## config.mk

```make
export PLATFORM = asap7
export DESIGN_NAME = fetch_unit_flat
export DESIGN_NICKNAME = d
export VERILOG_FILES = /design/src/rtl/fetch_pkg.sv /design/src/rtl/fetch_if.sv /design/src/rtl/fetch_queue.sv /design/src/rtl/fetch_unit.sv /design/src/flat_wrapper.sv
export SDC_FILE = /design/constraint.sdc
export NUM_CORES = 1
export LEC_CHECK = 0
export BUFFER_PORTS_ARGS = -buffer_cell BUFx2_ASAP7_75t_R
export CORE_MARGIN = 1
export CORE_UTILIZATION = 60
export CORNER = TC
export DETAILED_ROUTE_END_ITERATION = 7
export GPL_ROUTABILITY_DRIVEN = 0
export PLACE_DENSITY = 0.81
export SLEW_MARGIN = 10
export SYNTH_ARGS = -nofsm -noshare
export SYNTH_HDL_FRONTEND = slang
export SYNTH_SLANG_ARGS = --single-unit
export TNS_END_PERCENT = 20
```

## constraint.sdc

```tcl
# times in ps, capacitances in fF
create_clock -name clk -period 451 [get_ports clk]
set_input_delay 22.55 -clock clk [delete_from_list [all_inputs] [get_ports clk]]
set_output_delay 22.55 -clock clk [all_outputs]
set_load 2 [all_outputs]
```

## src/rtl/fetch_pkg.sv

```systemverilog
// Shared widths, halt encoding, FSM state type and queue entry layout for the fetch front end.
package fetch_pkg;

    localparam int ADDR_W = 12;
    localparam int INST_W = 19;
    localparam logic [INST_W-1:0] HALT_WORD = 19'h7FFFF;

    typedef enum logic [1:0] {
        ST_RUN  = 2'd0,
        ST_WAIT = 2'd1,
        ST_DROP = 2'd2,
        ST_HALT = 2'd3
    } fetch_state_e;

    typedef struct packed {
        logic [ADDR_W-1:0] pc;
        logic [INST_W-1:0] data;
    } fetch_entry_t;

endpackage

```

## src/rtl/fetch_if.sv

```systemverilog
// Fetch front-end bundle: instruction memory port, datapath delivery port and redirect input.
interface fetch_if;
    import fetch_pkg::*;

    logic              imem_req;
    logic [ADDR_W-1:0] imem_addr;
    logic              imem_valid;
    logic [INST_W-1:0] imem_data;
    logic              inst_valid;
    logic              inst_ready;
    logic [INST_W-1:0] inst_data;
    logic [ADDR_W-1:0] inst_pc;
    logic              redirect_valid;
    logic [ADDR_W-1:0] redirect_pc;
    logic              halted;

    modport master (
        output imem_req, imem_addr, inst_valid, inst_data, inst_pc, halted,
        input  imem_valid, imem_data, inst_ready, redirect_valid, redirect_pc
    );

    modport slave (
        input  imem_req, imem_addr, inst_valid, inst_data, inst_pc, halted,
        output imem_valid, imem_data, inst_ready, redirect_valid, redirect_pc
    );

endinterface

```

## src/rtl/fetch_queue.sv

```systemverilog
// Prefetch FIFO with a registered head: head outputs come straight from flops and hold when empty.
module fetch_queue
    import fetch_pkg::*;
#(
    parameter int DEPTH = 4
)
(
    input  logic                     clk,
    input  logic                     rst,
    input  logic                     push,
    input  logic                     pop,
    input  logic                     flush,
    input  fetch_entry_t             push_entry,
    output fetch_entry_t             head,
    output logic [$clog2(DEPTH):0]   count
);

    localparam int PTR_W = $clog2(DEPTH);
    localparam logic [PTR_W:0] FULL = (PTR_W+1)'(DEPTH);

    fetch_entry_t     mem [DEPTH];
    logic [PTR_W-1:0] rd_ptr, wr_ptr, rd_ptr_n;
    logic [PTR_W:0]   count_n;
    logic             do_push, do_pop;
    fetch_entry_t     head_n;

    assign do_pop  = pop && (count != '0);
    assign do_push = push && ((count != FULL) || do_pop);

    // Next head is the freshly pushed word when it lands in the slot that becomes the head.
    always_comb begin
        rd_ptr_n = rd_ptr + PTR_W'(do_pop);
        count_n  = count + (PTR_W+1)'(do_push) - (PTR_W+1)'(do_pop);
        head_n   = head;
        if (count_n != '0) begin
            if (do_push && (rd_ptr_n == wr_ptr)) head_n = push_entry;
            else                                 head_n = mem[rd_ptr_n];
        end
    end

    always_ff @(posedge clk or negedge rst) begin
        if (!rst) begin
            rd_ptr <= '0;
            wr_ptr <= '0;
            count  <= '0;
            head   <= '0;
        end else if (flush) begin
            rd_ptr <= '0;
            wr_ptr <= '0;
            count  <= '0;
        end else begin
            rd_ptr <= rd_ptr_n;
            wr_ptr <= wr_ptr + PTR_W'(do_push);
            count  <= count_n;
            head   <= head_n;
        end
    end

    always_ff @(posedge clk) begin
        if (do_push && !flush) mem[wr_ptr] <= push_entry;
    end

endmodule

```

## src/rtl/fetch_unit.sv

```systemverilog
// Instruction fetch front end: owns pc, drives imem, fills the prefetch queue, handles redirects.
// Optional halt-word detection is enabled by defining FETCH_HALT_DETECT_EN.
//
// state | meaning
// RUN   | no request outstanding (issues one when the queue has room)
// WAIT  | request outstanding, response will be queued
// DROP  | stale request outstanding after a redirect, response discarded
// HALT  | halt word fetched, no further requests until redirect/reset
module fetch_unit
    import fetch_pkg::*;
#(
    parameter int                DEPTH    = 4,
    parameter logic [ADDR_W-1:0] RESET_PC = 12'h000
)
(
    input  logic    clk,
    input  logic    rst,
    fetch_if.master bus
);

    localparam int CNT_W = $clog2(DEPTH) + 1;

    fetch_state_e      state, state_n;
    logic [ADDR_W-1:0] pc, pc_n;
    logic [ADDR_W-1:0] addr_q, addr_n;
    logic              req_q, req_n;
    logic              push, pop, flush, halt_hit, room;
    logic [CNT_W-1:0]  count, count_end;
    fetch_entry_t      head, push_entry;

    assign flush      = bus.redirect_valid;
    assign pop        = bus.inst_valid && bus.inst_ready;
    assign push       = req_q && bus.imem_valid && (state == ST_WAIT) && !flush;
    assign push_entry = '{pc: pc, data: bus.imem_data};

    // Room is judged on end-of-cycle occupancy so any response issued now is guaranteed a slot.
    assign count_end = count + CNT_W'(push) - CNT_W'(pop);
    assign room      = count_end < CNT_W'(DEPTH);

`ifdef FETCH_HALT_DETECT_EN
    assign halt_hit   = push && (bus.imem_data == HALT_WORD);
    assign bus.halted = (state == ST_HALT);
`else
    assign halt_hit   = 1'b0;
    assign bus.halted = 1'b0;
`endif

    always_ff @(posedge clk or negedge rst) begin
        if (!rst) state <= ST_RUN;
        else      state <= state_n;
    end

    always_comb begin
        state_n = state;
        if (flush) begin
            state_n = (req_q && !bus.imem_valid) ? ST_DROP : ST_RUN;
        end else begin
            case (state)
                ST_RUN:  if (room) state_n = ST_WAIT;
                ST_WAIT: if (bus.imem_valid) state_n = halt_hit ? ST_HALT : (room ? ST_WAIT : ST_RUN);
                ST_DROP: if (bus.imem_valid) state_n = ST_RUN;
                ST_HALT: state_n = ST_HALT;
                default: state_n = ST_RUN;
            endcase
        end
    end

    always_comb begin
        req_n  = req_q;
        addr_n = addr_q;
        pc_n   = pc;
        if (flush) begin
            pc_n  = bus.redirect_pc;
            req_n = req_q && !bus.imem_valid;
        end else begin
            case (state)
                ST_RUN: begin
                    req_n  = room;
                    addr_n = pc;
                end
                ST_WAIT: if (bus.imem_valid) begin
                    pc_n   = pc + ADDR_W'(1);
                    addr_n = pc + ADDR_W'(1);
                    req_n  = room && !halt_hit;
                end
                ST_DROP: if (bus.imem_valid) req_n = 1'b0;
                default: req_n = 1'b0;
            endcase
        end
    end

    always_ff @(posedge clk or negedge rst) begin
        if (!rst) begin
            pc     <= RESET_PC;
            req_q  <= 1'b0;
            addr_q <= RESET_PC;
        end else begin
            pc     <= pc_n;
            req_q  <= req_n;
            addr_q <= addr_n;
        end
    end

    fetch_queue #(.DEPTH(DEPTH)) u_queue (
        .clk        (clk),
        .rst        (rst),
        .push       (push),
        .pop        (pop),
        .flush      (flush),
        .push_entry (push_entry),
        .head       (head),
        .count      (count)
    );

    assign bus.imem_req   = req_q;
    assign bus.imem_addr  = addr_q;
    assign bus.inst_valid = (count != '0);
    assign bus.inst_data  = head.data;
    assign bus.inst_pc    = head.pc;

endmodule

```

## src/flat_wrapper.sv

```systemverilog
// flat-port wrapper written by rule: the top's interface ports become plain ports
module fetch_unit_flat import fetch_pkg::*;
#(
    parameter int                DEPTH    = 4,
    parameter logic [ADDR_W-1:0] RESET_PC = 12'h000
)
  (clk, rst, bus_imem_req, bus_imem_addr, bus_inst_valid, bus_inst_data, bus_inst_pc, bus_halted, bus_imem_valid, bus_imem_data, bus_inst_ready, bus_redirect_valid, bus_redirect_pc);
  fetch_if bus_i ();
  input  logic clk;
  input  logic rst;
  output wire logic [$bits(bus_i.imem_req)-1:0] bus_imem_req;
  output wire logic [$bits(bus_i.imem_addr)-1:0] bus_imem_addr;
  output wire logic [$bits(bus_i.inst_valid)-1:0] bus_inst_valid;
  output wire logic [$bits(bus_i.inst_data)-1:0] bus_inst_data;
  output wire logic [$bits(bus_i.inst_pc)-1:0] bus_inst_pc;
  output wire logic [$bits(bus_i.halted)-1:0] bus_halted;
  input wire logic [$bits(bus_i.imem_valid)-1:0] bus_imem_valid;
  input wire logic [$bits(bus_i.imem_data)-1:0] bus_imem_data;
  input wire logic [$bits(bus_i.inst_ready)-1:0] bus_inst_ready;
  input wire logic [$bits(bus_i.redirect_valid)-1:0] bus_redirect_valid;
  input wire logic [$bits(bus_i.redirect_pc)-1:0] bus_redirect_pc;
  assign bus_imem_req = bus_i.imem_req;
  assign bus_imem_addr = bus_i.imem_addr;
  assign bus_inst_valid = bus_i.inst_valid;
  assign bus_inst_data = bus_i.inst_data;
  assign bus_inst_pc = bus_i.inst_pc;
  assign bus_halted = bus_i.halted;
  assign bus_i.imem_valid = bus_imem_valid;
  assign bus_i.imem_data = bus_imem_data;
  assign bus_i.inst_ready = bus_inst_ready;
  assign bus_i.redirect_valid = bus_redirect_valid;
  assign bus_i.redirect_pc = bus_redirect_pc;
  fetch_unit #(.DEPTH(DEPTH), .RESET_PC(RESET_PC)) u_core (.clk(clk), .rst(rst), .bus(bus_i));
endmodule
```

# Word level (Yosys, flattened, before mapping)
# Memory sizes are Yosys's and may differ from the RTL's. A register that Yosys moved wholly into a read port is not among the register bits.
# Index checks and enable logic that the tools add are counted.
dict set report totals {
  out_inout_bits 46
  wordCells 68
  ramBits 124
  regBits 34
  n_memories 1
  input_bits 36
}
# memory depth width rd rd_ports_with_merged_regs wr line
set mem_list {}
lappend mem_list {u_core.u_queue.mem 4 31 1 1 1 fetch_queue.sv:21} ;# fetch_entry_t mem [DEPTH];
dict set report op_classes {
  add_sub_neg 7
  bitwise 1
  magnitude_cmp 1
  n_reduce_logical 23
  n_eq_ne 8
  muxes 20
}
# operator n
set op_table {}
lappend op_table {{$mux 12} 3}
lappend op_table {{$pmux 12 s2} 1}
lappend op_table {{$mux 2} 7}
lappend op_table {{$add 12x1->12 const B} 1}
lappend op_table {{$ne 3x3->1 const B} 3}
lappend op_table {{$logic_and 1x1->1} 8}
lappend op_table {{$pmux 2 s4} 1}
lappend op_table {{$add 3x1->3} 2}
lappend op_table {{$mux 1} 6}
lappend op_table {{$reduce_and 2->1} 3}
lappend op_table {{$reduce_and 3->1} 2}
lappend op_table {{$reduce_bool 2->1} 3}
lappend op_table {{$reduce_bool 3->1} 2}
lappend op_table {{$sub 3x1->3} 2}
lappend op_table {{$add 2x1->2} 2}
lappend op_table {{$eq 2x2->1 const B} 2}
lappend op_table {{$logic_not 1->1} 3}
lappend op_table {{$lt 3x3->1 const B} 1}
lappend op_table {{$mux 3} 1}
lappend op_table {{$ne 3x2->1 const B} 1}
lappend op_table {{$pmux 1 s3} 1}
lappend op_table {{$eq 2x1->1 const B} 1}
lappend op_table {{$logic_not 2->1} 1}
lappend op_table {{$ne 2x2->1 const B} 1}
lappend op_table {{other kinds (2)} 2}

# Depth between registers and ports, before layout
# Gate-level depths: netlist of the first run.
dict set report depth {
  ltp_word 10
  ltp_mapped 9
  mapped_depth_nobuf 7
}

# Cells and area by module
# Synthesis of the first run repeated with hierarchy kept, for this count alone.
dict set report unflattened {
  hier_cells 977
  area_unflattened_um2 138.320
}
# module area_per_inst_um2 instances seq_area_each_um2 cells_per_inst
set modules_own_cells {}
lappend modules_own_cells {fetch_queue 112.908 1 50.563 786}
lappend modules_own_cells {fetch_unit 25.413 1 10.235 191}

# Worst setup path before layout of the first run
# No wires, ideal clock.
dict set report synth_path {
  kind {reg-to-reg}
  from {register u_core.pc[1]}
  to {register u_core.addr_q[11], in the netlist u_core.bus.imem_addr[11]}
  arrival_ps 323.5
  synth_period_minus_slack_ps 342.6
  path_stages_with_launch 8
  n_path_buf 1
  setup_time_ps 19.1
  slack_ps 108.4
  required_ps 431.9
  cell_sequence {DFFASRHQNx1 BUFx4f OR4x1 OR4x1 OR3x1 OR4x1 XOR2x2 AO21x1}
}
dict set report synth_between {
  elab_chain_len 3
}
# item line
set synth_lines {}
lappend synth_lines {{from (decl)} fetch_unit.sv:24} ;# logic [ADDR_W-1:0] pc, pc_n;
lappend synth_lines {{from (signal assigned)} fetch_unit.sv:98} ;# pc <= pc_n;
lappend synth_lines {{$add 12x1->12} fetch_unit.sv:83} ;# addr_n = pc + ADDR_W'(1);
lappend synth_lines {{$mux 12} fetch_unit.sv:81} ;# ST_WAIT: if (bus.imem_valid) begin
lappend synth_lines {{$pmux 12 s2} fetch_unit.sv:76} ;# case (state)
lappend synth_lines {{to (signal assigned)} fetch_unit.sv:100} ;# addr_q <= addr_n;
lappend synth_lines {{to (decl)} fetch_unit.sv:25} ;# logic [ADDR_W-1:0] addr_q, addr_n;
# Every way passes these cells. The select of a mux whose other input is x is not followed.
# A chain may end at the register's enable or synchronous reset.

# Final worst setup path of the first run
dict set report layout_path {
  from {register u_core.state[1]}
  to {memory u_core.u_queue.mem[2][11] (netlist name)}
}
dict set report layout_between {
  elab_chain_len 7
}
# item line
set layout_lines {}
lappend layout_lines {{from (decl)} fetch_unit.sv:23} ;# fetch_state_e state, state_n;
lappend layout_lines {{from (signal assigned)} fetch_unit.sv:50} ;# else state <= state_n;
lappend layout_lines {{$eq 2x1->1} fetch_unit.sv:33} ;# assign push = req_q && bus.imem_valid && (state == ST_WAIT) && !flush;
lappend layout_lines {{$logic_and 1x1->1 (2 in series)} fetch_unit.sv:33}
lappend layout_lines {{$logic_and 1x1->1} fetch_queue.sv:28} ;# assign do_push = push && ((count != FULL) || do_pop);
lappend layout_lines {{$logic_and 1x1->1} fetch_queue.sv:60} ;# if (do_push && !flush) mem[wr_ptr] <= push_entry;
lappend layout_lines {{$mux 1} fetch_queue.sv:60}
lappend layout_lines {{$mux 1 (implied by the code)} fetch_queue.sv:60}
lappend layout_lines {{to (decl)} fetch_queue.sv:21}
# Every way passes these cells.

==> run metrics, run 1 <==
non-filler instance count after layout=1313; largest net degree at the start of global routing=slightly below 50; area of the multi-input gates=66.56 um2; outcome=completed; Synth area leaders=DFFHQNx1, DFFASRHQNx1, AOI211x1, AO21x1, NOR2x1; fraction of registers with async set/reset=0.3439; top_reg_cell synth=DFFHQNx1; post-layout instance area=159.4 um2; Setup crit end=u_core.u_queue.mem[2][11]$_DFFE_PP_; first-pass GRT wire length=between 4 and 5 mm; Yosys warnings=1; Max Cap Viol=0; total CTS buffers=17; ANT nets after route=0; Cell Area, Placed=about 140 um2; clk_skew=7.173 ps; Post-Place Cells=1161; fin crit share=0.9005; synthesized instance count=959; htree depth=4; DIE AREA=291.7 um2; CTS root buffer=BUFx4; max_slew headroom=0.3884; fin nets=~1200; share of the synthesized area in the top cell type=0.2650; vias in the first global route=9175; final setup fails=0; leak pwr=0.1285 uW; critical path launch point type=flip-flop; Vias=9793; Syn Area/Cell=0.1423 um2; Starting Density=0.6121; Critical path origin=u_core.state[1]$_DFFE_PN0P_; FF+latch area=60.80 um2; crit-path max FO=27; WP data arrival=486 ps; DRC errors left=0; Final Max Slew Viols=0; layout overhead on the synthesized area=16.82%; ANT cells=0; fraction of layout cells with a size suffix above 1=0.3192; grt ovf=0; setup tns final=0 ps; clock latency on the worst-skew pair=87 ps; Clk pin slew, worst setup/hold paths=19 ps; port bufs=80; Seq/Total Area, Yosys=0.4456; # clock sinks=between 150 and 200; final hold violations=0; top-level port count=82; maximum clock path buffer count=2; Vias/cell=7.458; CP required=531 ps; Worst-Margin Slew=195.7 ps; unique cell type count in the Yosys netlist=36; Pre-antenna DRT Iters=4; Crit Path Category=flip-flop to flip-flop; die width=approximately 17 um; Hold Path Class=primary input to flip-flop; cell area after synthesis=136.5 um2; global-route usage over all layers=0.1203; maximum achievable frequency=2.462 GHz; largest area contributor in the netlist=DFFHQNx1; utilization after layout=0.7150; FILL cells=1126; HPWL Detailed=1.726 mm; worst reg2reg path startpoint=u_core.state[1]$_DFFE_PN0P_; reg2reg end=u_core.u_queue.mem[2][11]$_DFFE_PP_; WL final=between 2 and 3 mm; Pwr Density=~9400 mW/mm2; Synth Register Bits=around 190; mean routed wirelength per cell=2.122 um; Reg2Reg Depth=8; Cell Rows=55; setup slack, reg-to-reg=45 ps; min Tclk post-route=approximately 410 ps; RSZ-0062 raised after global routing=false; core box area=222.9 um2; Die Span Y=17.08 um; crit end category=flip-flop; VDD IR max=3661 uV; DR iter-0 viols=144; CTS tree=built
==> synth_stat cells, types with 2 or more instances <==
cell type / n
DFFHQNx1: 124
AO21x1: 103
NOR2x1: 95
AND3x1: 73
BUFx2: 67
DFFASRHQNx1: 65
AOI211x1: 62
INVx1: 58
AND2x2: 51
AOI21x1: 49
OR3x1: 49
OA21x2: 33
AO22x1: 31
NAND2x1: 16
BUFx3: 13
XOR2x2: 12
XNOR2x2: 10
OAI21x1: 9
OR4x1: 8
OR2x2: 7
AND4x1: 5
AO32x1: 3
AO31x2: 2
BUFx4f: 2
==> report_power, final <==
group	total [uW]	internal (uW)	switching [uW]
clock network	387	177	210
logic	407	219	188
registers	700	634	66.6
total	1490	1030	464
==> logic make-up after synthesis <==
logic type                count (synthesis)  synth area share
DFF                                     189            0.4456
xor gates and xnor gates                 22           0.02586
and+or+nand+nor                         307            0.2000
AOI/OAI and AO/OA                       297            0.2619
buffers and inverters                   142           0.06603
other                                     2         0.0006411
==> critical path, stage by stage (launching register included) <==
cell and delay, ps:
DFFASRHQNx1 82, NAND2x1 17, OR4x1 73, NOR2x1 40, AND3x1 73, BUFx6f 48, NOR2x1 17, AO21x1 24
BUFx2 19
==> cell usage in the layout, fill, tap and decap left out, types with 3 or more instances in the layout <==
cell and count:
XOR2x2 12, OR2x2 7, AND3x1 73, DFFHQNx1 124
AOI21x1 49, BUFx3 28, OR4x1 8, OR3x1 49
AND2x2 51, NAND2x1 16, AO22x1 31, XNOR2x2 10
AND4x1 5, INVx5 5, BUFx10 17, INVx6 3
TIEHIx1 65, NOR2x1 95, BUFx2 200, INVx1 58
AO21x1 103, OA21x2 33, DFFASRHQNx1 65, OAI21x1 9
AOI211x1 62, AO32x1 3
==> per-layer routing <==
layer	vias up	wire length [um]	global-route usage
M7	-	0	0
M6	0	0	0
M5	0	52	0.02077
M4	60	317	0.03166
M3	640	1440	0.2557
M2	5399	974	0.2773
M1	3694	-	-
==> final cells by class <==
cell class | instances | share of cell area
multi-input cells | 626 | 0.4175
well taps | 110 | 0.02012
clock buffers | 17 | 0.02113
inverters | 59 | 0.01637
clock inverters | 15 | 0.01537
repair buffers | 231 | 0.1099
tie cells | 66 | 0.01811
flip-flops and latches | 189 | 0.3814
==> flip-flops by register name, indices dropped and copies added (netlist names) <==
signal	count
u_core.u_queue.wr_ptr	2
u_core.pc	12
u_core.state	2
u_core.u_queue.rd_ptr	2
u_core.u_queue.count	3
u_core.bus.imem_addr	12
u_core.u_queue.mem	124
u_core.u_queue.head	31
u_core.bus.imem_req	1
==> timing repair <==
item,in CTS,in global routing
hold buffers,119,1
setup buffers,0,0
hold endpoints to repair,151,1
gates resized for setup,0,0
==> how the worst min path moves through the flow <==
stage                             startpoint                                  end  slack [ps]  depth (start not counted)
after floorplan                          rst  u_core.bus.imem_addr[0]$_DFFE_PN0P_           1                          0
after global placement    bus_redirect_pc[9]             u_core.pc[9]$_DFFE_PN0P_          45                          3
after detailed placement  bus_redirect_pc[9]             u_core.pc[9]$_DFFE_PN0P_          45                          3
after CTS                 bus_redirect_pc[4]             u_core.pc[4]$_DFFE_PN0P_           1                          5
after global routing      bus_redirect_pc[7]             u_core.pc[7]$_DFFE_PN0P_         0.2                          5
final                     bus_redirect_pc[4]             u_core.pc[4]$_DFFE_PN0P_           5                          5
==> through the flow <==
stage	hold WS [ps]	total power [uW]	setup slack [ps]
after floorplan	1.387	999.5	108.4
after global placement	45.10	1094	70.34
after detailed placement	45.28	1099	60.92
after CTS	1.408	1496	46.71
after global routing	0.2038	1537	30.87
final	5.306	1494	44.87
(Power assumes the default switching activity.)
==> inputs of run 2 (changes only) <==
==> constraint.sdc (replaced) <==
# times in ps, capacitances in fF
create_clock -name clk -period 403 [get_ports clk]
set_input_delay 20.15 -clock clk [delete_from_list [all_inputs] [get_ports clk]]
set_output_delay 20.15 -clock clk [all_outputs]
set_load 2 [all_outputs]
==> run 2 against run 1 <==
- largest power group unchanged
- highest routed layer unchanged
- wire length shrank 1.5%
- register-to-register slack worse by 22 ps
- the run now ends with hold timing unresolved
- sequential power rose by 12%
- critical path type unchanged
==> run metrics, run 2 (synthesized netlist as in run 1, its figures left out) <==
outcome=complete, but fails checks; failing checks=hold timing; CTS tree=built; maximum clock path buffer count=2; Max Cap Viol=0; setup tns final=0 ps; HPWL Detailed=1.681 mm; Hold Path Class=primary input to asynchronous set/reset pin; Pwr Density=~11000 mW/mm2; Crit Path Category=flip-flop to flip-flop; CTS root buffer=BUFx4; clock group share of total power=0.267; max_slew headroom=0.3337; setup slack, reg-to-reg=23 ps; DR iter-0 viols=218; reg2reg end=u_core.u_queue.head[29]$_DFFE_PN0P_; critical path launch point type=flip-flop; clock latency on the worst-skew pair=88 ps; Most flops, register=u_core.u_queue.mem; Vias/cell=7.368; WL final=around 2.7 mm; port bufs=80; most frequent cells in the layout=BUFx2, DFFHQNx1, AO21x1; final hold violations=3; Final Max Slew Viols=0; ANT cells=0; grt ovf=0; min Tclk post-route=380.4 ps; maximum achievable frequency=2.629 GHz; Vias=between 9000 and 10000; fraction of layout cells with a size suffix above 1=0.3215; mean routed wirelength per cell=2.083 um; # clock sinks=189; leak pwr=0.1305 uW; Reg2Reg Depth=7; DIE AREA=291.7 um2; hold_ws=-1.539 ps; Regs by FF count=u_core.u_queue.mem x124, u_core.u_queue.head x31; crit-path max FO=16; Place WS=between 30 and 40 ps; first-pass GRT wire length=4.473 mm; max FFs per register=roughly 120; Seq pwr share=0.464; Starting Density=0.6121; largest net degree at the start of global routing=66; total CTS buffers=17; DRC errors left=0; top-level port count=between 80 and 90; VDD IR max=between 4000 and 5000 uV; worst setup margin=between 20 and 25 ps; die width=17.08 um; Sw Share=0.3054; internal power=1171 uW; final setup fails=0; crit end category=flip-flop; commonest non-fill, non-tap cell in the layout=BUFx2; fin nets=around 1200; htree depth=4; vias in the first global route=about 9300; Die Span Y=17.08 um; global-route usage over all layers=0.1190; switching power=515.1 uW; fin crit share=0.9439; worst reg2reg path startpoint=u_core.u_queue.count[2]$_DFF_PN0_; FILL cells=1084; Worst-Margin Slew=213.2 ps; clk_skew=8.313 ps; WP data arrival=457 ps; Cell Rows=55; Pre-antenna DRT Iters=4; Clk pin slew, worst setup/hold paths=21 ps; CP required=480 ps; layout overhead on the synthesized area=17.57%; core box area=about 220 um2; RSZ-0062 raised after global routing=false; ANT nets after route=0; logic gate share of total power=0.269
## run 2: cell types whose count changed in the layout (fill, tap and decap cells not counted), sizes merged
cell     change
CKINVDC      +1
BUF          +6
INV          -3
## run 2: power groups by stage
| stage | Clock (uW) | Sequential [uW] | Combinational (uW) |
|---|---|---|---|
| finish | 450 | 783 | 454 |
| global placement | 0 | 799 | 424 |
| CTS | 450 | 784 | 454 |
| detailed placement | 0 | 801 | 428 |
| global route | 466 | 789 | 479 |
| floorplan | 0 | 788 | 330 |
## run 2: area by class of cell
class,count,area [um2],share of cell area
multi-input combinational,626,66.56,0.4149
sequential,189,60.80,0.3790
timing repair buffer,235,18.11,0.1129
clock buffer,19,3.776,0.02354
tap,110,3.208,0.01999
tie,66,2.887,0.01800
inverter,59,2.610,0.01627
clock inverter,13,2.479,0.01545
## run 2: worst max-delay path: stages, from the launching register on
cell and delay (ps):
DFFASRHQNx1 79, AND3x4 45, OR4x1 58, NAND2x2 49, BUFx6f 40, AOI211x1 27, OR3x1 32, AO22x1 27
## run 2: routing by layer
layer | up-vias | wire (um) | GRT usage
M7 | - | 0 | 0
M4 | 64 | 320 | 0.03125
M6 | 0 | 0 | 0
M2 | 5307 | 961 | 0.2738
M1 | 3702 | - | -
M5 | 0 | 60 | 0.02261
M3 | 630 | 1401 | 0.2517
## run 2: repair_timing
action / CTS / global route
hold endpoints to repair: 177 / 3
setup buffers: 0 / 0
endpoints found under the setup margin: 0 / 0
hold buffers: 117 / 3
gates resized for setup: 0 / 0
## run 2: through the flow
step,total power (uW),std cells,hold WS (ps),util,cell area (um2)
finish,1687,1317,-1.539,0.7196,160.4
global route,1734,1317,0.1905,0.7196,160.4
CTS,1687,1314,0.2012,0.7186,160.2
detailed placement,1229,1165,43.67,0.6523,145.4
global placement,1223,1165,42.55,0.6523,145.4
floorplan,1119,1023,-1.013,-,139.3
## run 2: worst max-delay path by stage
stage,startpoint,to,slack (ps),cells after the start
2_1_floorplan,u_core.pc[1]$_DFFE_PN0P_,u_core.bus.imem_addr[11]$_DFFE_PN0P_,60,7
3_3_place_gp,u_core.u_queue.count[2]$_DFF_PN0_,u_core.u_queue.head[26]$_DFFE_PN0P_,43,7
3_5_place_dp,u_core.u_queue.count[2]$_DFF_PN0_,u_core.u_queue.head[10]$_DFFE_PN0P_,37,7
4_1_cts,u_core.u_queue.count[2]$_DFF_PN0_,u_core.u_queue.head[27]$_DFFE_PN0P_,30,7
5_1_grt,u_core.u_queue.count[2]$_DFF_PN0_,u_core.u_queue.head[29]$_DFFE_PN0P_,13,7
6_report,u_core.u_queue.count[2]$_DFF_PN0_,u_core.u_queue.head[29]$_DFFE_PN0P_,23,7
==> inputs of run 3 (changes only) <==
--- a/config.mk
+++ b/config.mk
@@ -11,6 +11,7 @@
 export CORNER = TC
 export DETAILED_ROUTE_END_ITERATION = 7
 export GPL_ROUTABILITY_DRIVEN = 0
+export HOLD_SLACK_MARGIN = 6.0
 export PLACE_DENSITY = 0.81
 export SLEW_MARGIN = 10
 export SYNTH_ARGS = -nofsm -noshare
==> run 3 against run 2 <==
- the flow now finishes without violations
- highest routed layer unchanged
- largest cell class unchanged
- setup slack better by 0.71 ps
- critical path type unchanged
- combinational power barely moved
- global-route usage up 0.071 points
==> run metrics, run 3 (synthesized netlist as in run 1, its figures left out) <==
setup tns final=0 ps; Vias/cell=~7.4; setup slack, reg-to-reg=23 ps; max_slew headroom=0.3385; final setup fails=0; die width=17.08 um; Reg2Reg Depth=7; CTS tree=built; WP data arrival=459 ps; top-level port count=82; mean routed wirelength per cell=2.074 um; total CTS buffers=17; Crit Path Category=flip-flop to flip-flop; grt ovf=0; commonest non-fill, non-tap cell in the layout=BUFx2; DIE AREA=just under 300 um2; non-filler instance count after layout=between 1000 and 1500; clock latency on the worst-skew pair=between 80 and 90 ps; critical path launch point type=flip-flop; Slowest cell on crit path=DFFASRHQNx1; min Tclk post-route=between 300 and 400 ps; # clock sinks=189; HPWL Detailed=1.681 mm; first-pass GRT wire length=4.503 mm; Final Max Slew Viols=0; htree depth=4; Worst-Margin Slew=211.7 ps; RSZ-0062 raised after global routing=false; port bufs=80; outcome=completed; largest net degree at the start of global routing=66; Hold Buf Count CTS=128; maximum clock path buffer count=2; Pre-antenna DRT Iters=4; Setup crit end=u_core.u_queue.head[10]$_DFFE_PN0P_; fraction of layout cells with a size suffix above 1=0.3265; post-CTS setup buffers=0; post-CTS sizing=0; VDD IR max=slightly above 4000 uV; vias in the first global route=9291; worst hold start=bus_imem_data[0]; DR iter-0 viols=205; Starting Density=0.6121; M4 wire len=321 um; Clk pin slew, worst setup/hold paths=19 ps; leak pwr=0.1312 uW; maximum achievable frequency=2.634 GHz; Pwr Total=1688 uW; final hold violations=0; core box area=222.9 um2; clk_skew=8.071 ps; ANT cells=0; Die Span Y=17.08 um; layout overhead on the synthesized area=18.05%; max FFs per register=~120; Vias=~9800; Detail Route M3 WL=1.405 mm; most frequent cells in the layout=BUFx2, DFFHQNx1, AO21x1; CP required=just under 500 ps; fin crit share=0.9421; ANT nets after route=0; crit end category=flip-flop; Regs by FF count=u_core.u_queue.mem x124, u_core.u_queue.head x31; global-route usage over all layers=0.1197; reg2reg end=u_core.u_queue.head[10]$_DFFE_PN0P_; DRT M2 WL=slightly below 1 mm; crit path cell chain=AND3x4 > OR4x1 > NAND2x2 > BUFx6f > AOI211x1 > OR3x1 > AO22x1; delay-heaviest family, CP=simple AND/OR/NAND/NOR gates; WP buf/inv=1; crit-path max FO=22; Crit path depth=7; utilization after layout=0.7226; uppermost layer routed=M5; fin nets=1239; WL final=2.750 mm; DRC errors left=0; Max stage delay on crit path=roughly 79 ps; CTS root buffer=BUFx4; Cell Rows=55; Critical path origin=u_core.u_queue.count[2]$_DFF_PN0_; Place WS=37.32 ps; Post-Place Cells=1165; Max Cap Viol=0; worst setup margin=23.32 ps; Most flops, register=u_core.u_queue.mem; worst reg2reg path startpoint=u_core.u_queue.count[2]$_DFF_PN0_; Hold Path Class=primary input to flip-flop; Pwr Density=~10000 mW/mm2
-- run 3: cell count changes in the layout (fill, tap and decap cells not counted), sizes merged --
cell  delta
BUF      +9
-- run 3: worst min path at each step --
stage | slack [ps] | cells after the start | end
final | 12 | 5 | u_core.u_queue.mem[0][0]$_DFFE_PP_
after global routing | 8 | 5 | u_core.u_queue.mem[1][7]$_DFFE_PP_
after CTS | 7 | 5 | u_core.bus.imem_req$_DFFE_PN0P_
after detailed placement | 44 | 3 | u_core.pc[9]$_DFFE_PN0P_
after global placement | 43 | 3 | u_core.pc[9]$_DFFE_PN0P_
after floorplan | -1 | 0 | u_core.bus.imem_addr[0]$_DFFE_PN0P_
-- run 3: stage by stage --
step                hold WS [ps]  cell area, um2
global placement           42.55           145.4
finish                     11.85           161.1
floorplan                 -1.013           139.3
detailed placement         43.67           145.4
CTS                        6.555           161.0
global route               7.829           161.1
-- run 3: routing by layer --
metal,vias to the layer above,global-route usage
M1,3720,-
M2,5307,0.2767
M3,668,0.2528
M4,66,0.03084
M5,0,0.02261
M6,0,0
M7,-,0
-- run 3: area by class of cell --
cell class / instances / area [um2]
multi-input combinational: 626 / 66.56
tie: 66 / 2.887
inverter: 59 / 2.610
tap: 110 / 3.208
clock inverter: 13 / 2.479
timing repair buffer: 244 / 18.76
sequential: 189 / 60.80
fill: 1069 / 61.85
clock buffer: 19 / 3.776
-- run 3: worst reg2reg max path, stage by stage (launching register included) --
cell and delay, ps:
DFFASRHQNx1 79, AND3x4 45, OR4x1 58, NAND2x2 50
BUFx6f 43, AOI211x1 39, OR3x1 32, AO22x1 26
-- run 3: report_power, final --
group / internal (uW) / switching, uW / total (uW)
combinational: 246 / 209 / 455
clock: 217 / 233 / 449
sequential: 710 / 73.6 / 783
total: 1170 / 515 / 1690
